**src/rtl/divider_seq.sv**
```systemverilog
// divider_seq: sequential unsigned restoring divider, one quotient bit per cycle.
// Optional feature macro: DIVIDER_SEQ_DBZ_EN -- when defined, a start with b=0
// skips the iteration sequence and reports divide-by-zero directly; when
// undefined, dbz is tied to 0 and b=0 runs the normal WIDTH-cycle path.
module divider_seq #(
    parameter int unsigned WIDTH = 4
) (
    input  logic             clk,
    input  logic             rst,
    input  logic             start,
    input  logic [WIDTH-1:0] a,
    input  logic [WIDTH-1:0] b,
    output logic             busy,
    output logic             done,
    output logic [WIDTH-1:0] q,
    output logic [WIDTH-1:0] r,
    output logic             dbz
);

    localparam int unsigned CW = $clog2(WIDTH + 1);

    typedef enum logic [1:0] {
        IDLE = 2'd0,
        RUN  = 2'd1,
        DONE = 2'd2
    } state_t;

    state_t           state_q, state_d;
    logic [CW-1:0]    cnt_q,   cnt_d;
    logic [WIDTH-1:0] dvd_q,   dvd_d;
    logic [WIDTH-1:0] dvs_q,   dvs_d;
    logic [WIDTH:0]   rem_q,   rem_d;
    logic [WIDTH-1:0] q_q,     q_d;
    logic [WIDTH-1:0] r_q,     r_d;
    logic             busy_q,  busy_d;
    logic             done_q,  done_d;
`ifdef DIVIDER_SEQ_DBZ_EN
    logic             dbz_q,   dbz_d;
`endif

    logic [WIDTH:0]   rem_sh;
    logic [WIDTH:0]   rem_sub;
    logic             qbit;

    // One restoring step: shift next dividend bit into the remainder, trial-subtract.
    always_comb begin
        rem_sh  = (rem_q << 1) | {{WIDTH{1'b0}}, dvd_q[WIDTH-1]};
        qbit    = (rem_sh >= {1'b0, dvs_q});
        rem_sub = qbit ? (rem_sh - {1'b0, dvs_q}) : rem_sh;
    end

    // Next-state and datapath update for the IDLE/RUN/DONE sequence.
    always_comb begin
        state_d = state_q;
        cnt_d   = cnt_q;
        dvd_d   = dvd_q;
        dvs_d   = dvs_q;
        rem_d   = rem_q;
        q_d     = q_q;
        r_d     = r_q;
        busy_d  = busy_q;
        done_d  = 1'b0;
`ifdef DIVIDER_SEQ_DBZ_EN
        dbz_d   = dbz_q;
`endif
        unique case (state_q)
            IDLE: begin
                if (start) begin
                    dvd_d = a;
                    dvs_d = b;
                    cnt_d = '0;
                    rem_d = '0;
`ifdef DIVIDER_SEQ_DBZ_EN
                    if (b == '0) begin
                        state_d = DONE;
                        q_d     = '1;
                        r_d     = a;
                        dbz_d   = 1'b1;
                        done_d  = 1'b1;
                    end else begin
                        state_d = RUN;
                        busy_d  = 1'b1;
                    end
`else
                    state_d = RUN;
                    busy_d  = 1'b1;
`endif
                end
            end
            RUN: begin
                rem_d = rem_sub;
                dvd_d = {dvd_q[WIDTH-2:0], qbit};
                cnt_d = cnt_q + CW'(1);
                if (cnt_q == CW'(WIDTH - 1)) begin
                    state_d = DONE;
                    busy_d  = 1'b0;
                    done_d  = 1'b1;
                    q_d     = {dvd_q[WIDTH-2:0], qbit};
                    r_d     = rem_sub[WIDTH-1:0];
`ifdef DIVIDER_SEQ_DBZ_EN
                    dbz_d   = 1'b0;
`endif
                end
            end
            DONE: begin
                state_d = IDLE;
            end
            default: begin
                state_d = IDLE;
                busy_d  = 1'b0;
            end
        endcase
    end

    // State registers with synchronous reset taking priority over start.
    always_ff @(posedge clk) begin
        if (rst) begin
            state_q <= IDLE;
            cnt_q   <= '0;
            dvd_q   <= '0;
            dvs_q   <= '0;
            rem_q   <= '0;
            q_q     <= '0;
            r_q     <= '0;
            busy_q  <= 1'b0;
            done_q  <= 1'b0;
`ifdef DIVIDER_SEQ_DBZ_EN
            dbz_q   <= 1'b0;
`endif
        end else begin
            state_q <= state_d;
            cnt_q   <= cnt_d;
            dvd_q   <= dvd_d;
            dvs_q   <= dvs_d;
            rem_q   <= rem_d;
            q_q     <= q_d;
            r_q     <= r_d;
            busy_q  <= busy_d;
            done_q  <= done_d;
`ifdef DIVIDER_SEQ_DBZ_EN
            dbz_q   <= dbz_d;
`endif
        end
    end

    assign busy = busy_q;
    assign done = done_q;
    assign q    = q_q;
    assign r    = r_q;
`ifdef DIVIDER_SEQ_DBZ_EN
    assign dbz  = dbz_q;
`else
    assign dbz  = 1'b0;
`endif

endmodule
```
**config.mk**
```make
export PLATFORM = ihp-sg13g2
export DESIGN_NAME = divider_seq
export DESIGN_NICKNAME = d
export VERILOG_FILES = /design/src/rtl/divider_seq.sv
export SDC_FILE = /design/constraint.sdc
export NUM_CORES = 1
export LEC_CHECK = 0
export BUFFER_PORTS_ARGS = -buffer_cell sg13g2_buf_2
export CORE_ASPECT_RATIO = 2
export CORE_UTILIZATION = 30
export CTS_BUF_LIST = sg13g2_buf_4 sg13g2_buf_8
export CTS_CLUSTER_DIAMETER = 200
export DETAILED_ROUTE_END_ITERATION = 10
export PLACE_DENSITY = 0.57
export RECOVER_POWER = 25
export SYNTH_ARGS = -nofsm -noshare
export SYNTH_HDL_FRONTEND = slang
export SYNTH_SLANG_ARGS = --single-unit
```
**constraint.sdc**
```tcl
create_clock -name clk -period 3.4 [get_ports clk]
set_clock_uncertainty 0.05 [all_clocks]
set_input_delay 0.51 -clock clk [delete_from_list [all_inputs] [get_ports clk]]
set_output_delay 0.51 -clock clk [all_outputs]
set_load 0.05 [all_outputs]
```
; Word level (Yosys, flattened, before mapping)
; Cells that the tools add are included.
; W data, S select, Z words.
[classes]
add_sub_neg = 2
order_cmp = 1
eq_ne = 5
muxes = 14
n_bitwise = 3
reduce_logical = 8
[ops]
columns = cell, n
row1 = $pmux W4 S2, 2
row2 = $mux W4, 3
row3 = $reduce_and A2 Y1, 4
row4 = $pmux W3 S2, 1
row5 = $ge A5 B4 Y1, 1
row6 = $or A5 B1 Y5, 1
row7 = $mux W2, 2
row8 = $ne A2 B2 Y1 const B, 2
row9 = $pmux W2 S2, 1
row10 = $sub A4 B4 Y4, 1
row11 = $add A3 B1 Y3 const B, 1
row12 = $eq A3 B2 Y1 const B, 1
row13 = $mux W1, 3
row14 = $mux W3, 1
row15 = $pmux W1 S3, 1
row16 = $reduce_and A3 Y1, 1
row17 = $eq A2 B1 Y1 const B, 1
row18 = $eq A2 B2 Y1 const B, 1
row19 = $logic_not A2 Y1, 1
row20 = $not A1 Y1, 2
row21 = $reduce_bool A2 Y1, 1
row22 = $reduce_or A2 Y1, 1
[totals]
regBits = 27
out_inout_bits = 11
word_cells = 42

; Logic depth before layout (Yosys ltp)
; Gate-level depths: netlist of run 1.
[depth]
depth_word = 4
depth_mapped = 6
mapped_depth_nobuf = 5

; Worst setup path before layout of run 1
; OpenSTA, ideal clock, no wires.
[synth_path]
kind = input -> register
from = in rst
to = reg busy_q, in the netlist busy
setup_ns = 0.124
t_arrival_ns = 1.029
path_slack_ns = 2.198
path_stages = 4
path_cell_list = buf_1 > buf_1 > buf_1 > nor2_1
[synth_rtl]
columns = item, line
row1 = "start, declared", 9  ; input logic rst,
row2 = "end signal, assigned", 138  ; busy_q <= busy_d;
row3 = "end, declared", 35  ; logic busy_q, busy_d;
; No word-level cell between the ends.

; Worst setup path after layout of run 1
[layout_path]
from = reg rem_q[0]
to = reg rem_q[0]
[layout_via]
elab_chain_cells = 4
[layout_lines]
columns = item, line
row1 = "start, declared", 32  ; logic [WIDTH:0] rem_q, rem_d;
row2 = "start signal, assigned", 135  ; rem_q <= rem_d;
row3 = $or A5 B1 Y5, 47  ; rem_sh = (rem_q << 1) | {{WIDTH{1'b0}}, dvd_q[WIDTH-1]};
row4 = $ge A5 B4 Y1, 48  ; qbit = (rem_sh >= {1'b0, dvs_q});
row5 = $mux W4, 49  ; rem_sub = qbit ? (rem_sh - {1'b0, dvs_q}) : rem_sh;
row6 = $pmux W4 S2, 66  ; unique case (state_q)
; Every way passes these cells.
; A chain may end at the register's enable or synchronous reset.

==> results of run 1 <==
-- sequential cells by signal (all words and copies together) (netlist names) --
name / count
busy: 1
cnt_q: 3
dvd_q: 4
r: 4
done: 1
dvs_q: 4
q: 4
state_q: 2
rem_q: 4
-- worst register-to-register path, stage delays in order, from the launching register on --
cell,delay (ns)
dfrbpq_1,0.26
nand2b_2,0.14
a21oi_1,0.13
a221oi_1,0.35
buf_1,0.20
a21o_1,0.13
nand3_1,0.07
-- per-layer routing --
metal	vias to the layer above	GRT usage, %	part of all wire (%)
Metal1	747	-	-
Metal2	641	15.5	66
Metal3	34	4.86	31
Metal4	0	0.0835	3.1
Metal5	-	0	0
-- logic make-up (layout without fill, tap and decap cells) --
logic type	count (synthesis)	in the layout	share of synthesized area [%]
XOR/XNOR	3	3	1.54
AO/OA/AOI/OAI	33	33	11.6
other	2	28	0.514
multiplexers	5	5	3.21
flip-flops	27	27	46.9
buffers and inverters	18	46	4.18
AND/OR/NAND/NOR	100	100	32.1
-- cell type report --
type	instances	area, um^2	share of cell area (%)
multi-input combinational	141	1360	41.6
tie	28	203	6.21
clock inverter	1	5.44	0.166
timing repair buffer	31	258	7.88
sequential	27	1320	40.4
inverter	9	49.0	1.50
clock buffer	5	72.6	2.22
-- power groups by stage --
stage                     Combinational [uW]  Sequential (uW)  Clock, uW
after floorplan                         46.3              456          0
after global placement                  63.8              457          0
after detailed placement                64.0              457          0
after CTS                               64.2              451        131
after global routing                    71.7              451        143
final                                   64.4              451        124
-- synth_stat cells --
master | number | area [um^2]
a22oi_1 | 3 | 32.5
nor2_2 | 2 | 21.8
nand2b_1 | 9 | 81.6
nor2_1 | 24 | 174
buf_2 | 2 | 18.1
o21ai_1 | 9 | 81.6
or2_1 | 2 | 18.1
xnor2_1 | 2 | 29.0
nand2_1 | 20 | 145
buf_1 | 7 | 50.8
tielo | 1 | 7.26
inv_1 | 9 | 49.0
nor4_2 | 1 | 21.8
a21oi_1 | 16 | 145
or4_1 | 1 | 14.5
nand2b_2 | 2 | 29.0
nor3_1 | 13 | 118
nand3b_1 | 2 | 25.4
nor4_1 | 4 | 43.5
tiehi | 1 | 7.26
and4_2 | 1 | 16.3
a21o_1 | 3 | 38.1
xor2_1 | 1 | 14.5
nor3_2 | 1 | 16.3
nand4_1 | 6 | 65.3
nor2b_1 | 4 | 36.3
mux2_1 | 5 | 90.7
or3_2 | 1 | 14.5
nand3_1 | 5 | 45.4
or2_2 | 1 | 10.9
dfrbpq_1 | 27 | 1320
a221oi_1 | 2 | 29.0
and2_1 | 1 | 9.07
-- per-stage QoR --
stage                     instances  area, um^2  power (uW)  utilization (%)  setup WS (ns)
after floorplan                 214        3010         502                -           2.20
after global placement          236        3200         521             35.5           1.95
after detailed placement        236        3200         521             35.5           1.94
after CTS                       242        3280         646             36.4           1.96
after global routing            242        3270         666             36.3           1.81
final                           242        3270         640             36.3           1.94
-- worst max path at each step --
stage,cells past startpoint,end,slack [ns]
finish,6,rem_q[0],1.94
global route,6,rem_q[0],1.81
CTS,6,rem_q[0],1.96
detailed placement,6,rem_q[1],1.94
global placement,6,rem_q[1],1.95
floorplan,4,busy,2.20
==> results.md, run 1 <==
* P&R area growth vs syn at 15.9%
* Post-DRT Antenna Nets at 0
* Die H at 172 um
* TritonCTS clock tree: built
* Reg clk slew, reported paths at 0.05 ns
* Tap cells at 0
* Leakage at 0.362 uW
* Htree depth at 2
* Startpoint types: register
* Layout cell share with drive strength beyond 1 at 12.8%
* Wire length on Metal4 at 174 um
* Via density at 5.88
* DRT Pass-1 Iters at 4
* Setup slack, reg-to-reg at 1.94 ns
* Max VDD drop at 1.75 mV
* Net count, final at 254
* Post-synthesis sequential area ratio at 46.9%
* Achievable Freq at 685 MHz
* Core area at 9020 um^2
* Clock share of power at 19.4%
* Tcrit/Tclk final at 42.9%
* Final hold violations at 0
* Area of the die at 17800 um^2
* Critical hold path startpoint: r[0]
* Inserted Clock Buffers at 5
* Routed wire per std cell at 23.4 um
* Metal2 WL at 3.72 mm
* Number of diodes at 0
* DR iter-0 viols at 110
* Endpoint class of the critical path: register
* Worst-Skew Late Latency at 0.19 ns
* Max Cap Viol at 0
* Die Wd at 104 um
* Critical Path Fanout Max at 7
* Vias in the first global route at 1347
* Pin count of the biggest net entering global routing at 9
* Post_cts resized at 0
* Detailed Place HPWL at 4.60 mm
* Cells along the critical path: nand2b_2 -> a21oi_1 -> a221oi_1 -> buf_1 -> a21o_1 -> nand3_1
* Initial antenna violation count at 0
* Reg2reg end: rem_q[0]
* Worst EP arrival at 1.48 ns
* Vias at 1422
* Site row count at 35
* First-pass GRT wire length at 8.98 mm
* Worst path max stage delay at 0.35 ns
* RSZ-0062 raised after global routing: no
* Initial Utilization at 31.3%
* Tmin final at 1.46 ns
* Hold Path End: r[0]
* Setup bufs post-CTS at 0
* DRC Markers at 0
* Metal3 wire length at 1.77 mm
* Kind of critical path: register to register
* Net Sw Power at 117 uW
* Power Density at 196 nW/um^2
* Most frequent cells in the layout: dfrbpq_1, tiehi, nor2_1
* Share of total power in sequential cells at 70.5%
* Yosys reg bits at 27
* Reg2Reg Launch Point: rem_q[0]
* Mean post-synth cell area at 15.0 um^2
* Hold WS at 0.247 ns
* Yosys cell types at 33
* Worst Hold Depth at 2
* Worst-margin pin slew at 0.396 ns
* Setup-failing EPs final at 0
* Total gr overflow at 0
* Worst path bufs/invs at 1
* Ys Warns at 1
* Worst endpoint required time at 3.43 ns
* # fillers at 627
* Total GRT Usage at 4.73%
* I/O Buffers at 20
* Cts hold-fix bufs at 0
* Post-Route Setup TNS at 0 ns
* Clk sinks at 27
* Slowest CP cell: a221oi_1
* Worst R2R Path Depth at 6
* Cell Area, Synth at 2820 um^2
* Switch share at 18.3%
* Comb power frac at 10.1%
* Status: finished clean
* Root Buffer: buf_4
* Pint at 522 uW
* Post-Synthesis Cells at 188
* Start point of the critical path: rem_q[0]
* Worst hold path type: register to register
* GP Congestion at 0.453
* Top Ports at 22
* Max-fanout violation count at 0
* Worst slew margin at 84.2%
* Slew Limit Fails at 0
* Largest delay contributor family on the critical path: compound AO/OA/AOI/OAI gates
* Max clock buf depth at 2
* Total wire length at 5.67 mm
Note: power is estimated with default switching activity, not from simulation.
==> inputs of run 2 (changes only) <==
PLACE_DENSITY = 0.59   (was 0.57)
clock period = 1.2 ns   (was 3.4 ns; I/O delays follow)
==> run 2 against run 1 <==
Effect of this change: utilization up 2.0 points; fmax is 31% higher; worst hold slack got worse by 0.15 ns; wire length down 3.7%; worst setup slack got worse by 1.9 ns; critical path depth unchanged; combinational power rose to 3.3 times the previous value; highest routed layer unchanged.
==> results.md, run 2 (same netlist as run 1, synthesis figures left out) <==
* Status: finished clean (unchanged)
* Critical Path Fanout Max at 8 (was 7)
* # fillers at 621 (was 627)
* Site row count at 35 (unchanged)
* Post-DRT Antenna Nets at 0 (unchanged)
* Net count, final at 273 (was 254)
* Core area at 9020 um^2 (unchanged)
* Tmin final at 1.11 ns (was 1.46 ns)
* Vias in the first global route at 1348 (was 1347)
* Commonest non-fill, non-tap cell in the layout: buf_1
* I/O Buffers at 20 (unchanged)
* DP Worst Slack at -0.0243 ns (was 1.94 ns)
* DRT Pass-1 Iters at 4 (unchanged)
* Area after DPL at 3340 um^2 (was 3200 um^2)
* Most frequent cells in the layout: buf_1, tiehi, dfrbpq_1 (was dfrbpq_1, tiehi, nor2_1)
* Worst-Skew Late Latency at 0.20 ns (was 0.19 ns)
* Worst-margin pin slew at 0.236 ns (was 0.396 ns)
* Max Cap Viol at 0 (unchanged)
* Max clock buf depth at 2 (unchanged)
* First-pass GRT wire length at 8.65 mm (was 8.98 mm)
* Max VDD drop at 3.53 mV (was 1.75 mV)
* Die Wd at 104 um (unchanged)
* Root Buffer: buf_4 (unchanged)
* Design Area, Final at 3450 um^2 (was 3270 um^2)
* Total wire length at 5.45 mm (was 5.67 mm)
* Power Density at 531 nW/um^2 (was 196 nW/um^2)
* Via density at 5.50 (was 5.88)
* Layout cell share with drive strength beyond 1 at 14.9% (was 12.8%)
* Die H at 172 um (unchanged)
* Pint at 1500 uW (was 522 uW)
* Switch share at 18.3% (about the same)
* Detailed Place HPWL at 4.49 mm (was 4.60 mm)
* DR iter-0 viols at 93 (was 110)
* Pin count of the biggest net entering global routing at 9 (unchanged)
* Vias at 1436 (was 1422)
* Post-Route Setup TNS at 0 ns (unchanged)
* Total GRT Usage at 4.62% (was 4.73%)
* Inserted Clock Buffers at 5 (unchanged)
* Startpoint types: register (unchanged)
* Tcrit/Tclk final at 92.7% (was 42.9%)
* Worst slew margin at 90.6% (was 84.2%)
* TritonCTS clock tree: built (unchanged)
* Area of the die at 17800 um^2 (unchanged)
* Max-fanout violation count at 0 (unchanged)
* GP Congestion at 0.462 (was 0.453)
* Slew Limit Fails at 0 (unchanged)
* Comb power frac at 11.5% (was 10.1%)
* RSZ-0062 raised after global routing: yes (was no)
* Share of total power in sequential cells at 69.1% (was 70.5%)
* Initial antenna violation count at 0 (unchanged)
* Net Sw Power at 336 uW (was 117 uW)
* Metal2 WL at 3.41 mm (was 3.72 mm)
* Worst endpoint required time at 1.22 ns (was 3.43 ns)
* Routed wire per std cell at 20.9 um (was 23.4 um)
* Number of diodes at 0 (unchanged)
* Clk sinks at 27 (unchanged)
* Kind of critical path: register to register (unchanged)
* Non-filler cells, final at 261 (was 242)
* Metal3 wire length at 1.84 mm (was 1.77 mm)
* Post-route setup slack at 0.0872 ns (was 1.94 ns)
* Overall power at 1830 uW (was 640 uW)
* Leakage at 0.352 uW (was 0.362 uW)
* Worst EP arrival at 1.13 ns (was 1.48 ns)
* Tap cells at 0 (unchanged)
* Htree depth at 2 (unchanged)
* Placed insts at 254 (was 236)
* Total gr overflow at 0 (unchanged)
* Wire length on Metal4 at 204 um (was 174 um)
* Initial Utilization at 31.3% (unchanged)
* Endpoint class of the critical path: register (unchanged)
* P&R area growth vs syn at 22.2% (was 15.9%)
* DRC Markers at 0 (unchanged)
* Worst hold path type: primary input to register (was register to register)
* Achievable Freq at 899 MHz (was 685 MHz)
* Top Ports at 22 (unchanged)
* Setup-failing EPs final at 0 (unchanged)
* Clock share of power at 19.4% (about the same)
* Reg clk slew, reported paths at 0.05 ns (about the same)
* Final hold violations at 0 (unchanged)
## run 2: cell types whose count changed in the layout (fill, tap and decap cells not counted), sizes merged
cell	change
buf	+19
## run 2: worst paths after layout
check	start	endpoint	slack, ns	depth (start not counted)
worst min-delay path	b[3]	dvs_q[3]	0.1	3
worst min register to register	q[2]	q[2]	0.25	2
worst max-delay path	rem_q[0]	r[1]	0.09	6
worst max register to register	rem_q[0]	r[1]	0.09	6
## run 2: cell type report
cell class | count | area [um^2] | share of cell area (%)
Clock inverter | 1 | 5.44 | 0.158
Clock buffer | 5 | 72.6 | 2.10
Tie cell | 28 | 203 | 5.89
Multi-Input combinational cell | 141 | 1390 | 40.4
Timing Repair Buffer | 50 | 399 | 11.6
Inverter | 9 | 50.8 | 1.47
Sequential cell | 27 | 1330 | 38.4
## run 2: critical path, cell delays in order (launching register included)
cell	delay (ns)
dfrbpq_2	0.21
nor2b_1	0.14
a21oi_2	0.06
a221oi_1	0.17
buf_2	0.17
nand3b_1	0.09
nand4_1	0.09
## run 2: layer usage
layer   vias up  part of all wire [%]  GRT usage (%)
Metal5        -                     0              0
Metal4        0                   3.7          0.223
Metal3       23                    34           5.27
Metal2      623                    63           14.3
Metal1      790                     -              -
## run 2: power by group through the flow
stage          Clock (uW)  Sequential [uW]  Combinational (uW)
5_1_grt               410             1270                 234
2_1_floorplan           0             1290                 131
6_report              355             1270                 211
3_3_place_gp            0             1280                 204
4_1_cts               375             1260                 207
3_5_place_dp            0             1280                 204
## run 2: metrics by stage
stage,util [%],hold WS (ns)
floorplan,-,0.234
global placement,37.1,0.238
detailed placement,37.1,0.243
CTS,38.0,0.0853
global route,38.3,0.0713
finish,38.3,0.0957
## run 2: what timing repair did
action | in CTS | in global routing
hold endpoints to repair | 0 | 0
pin swaps | 1 | 1
hold buffers | 0 | 0
resized for setup | 0 | 10
setup buffers | 1 | 0
setup endpoints to repair | 1 | 6
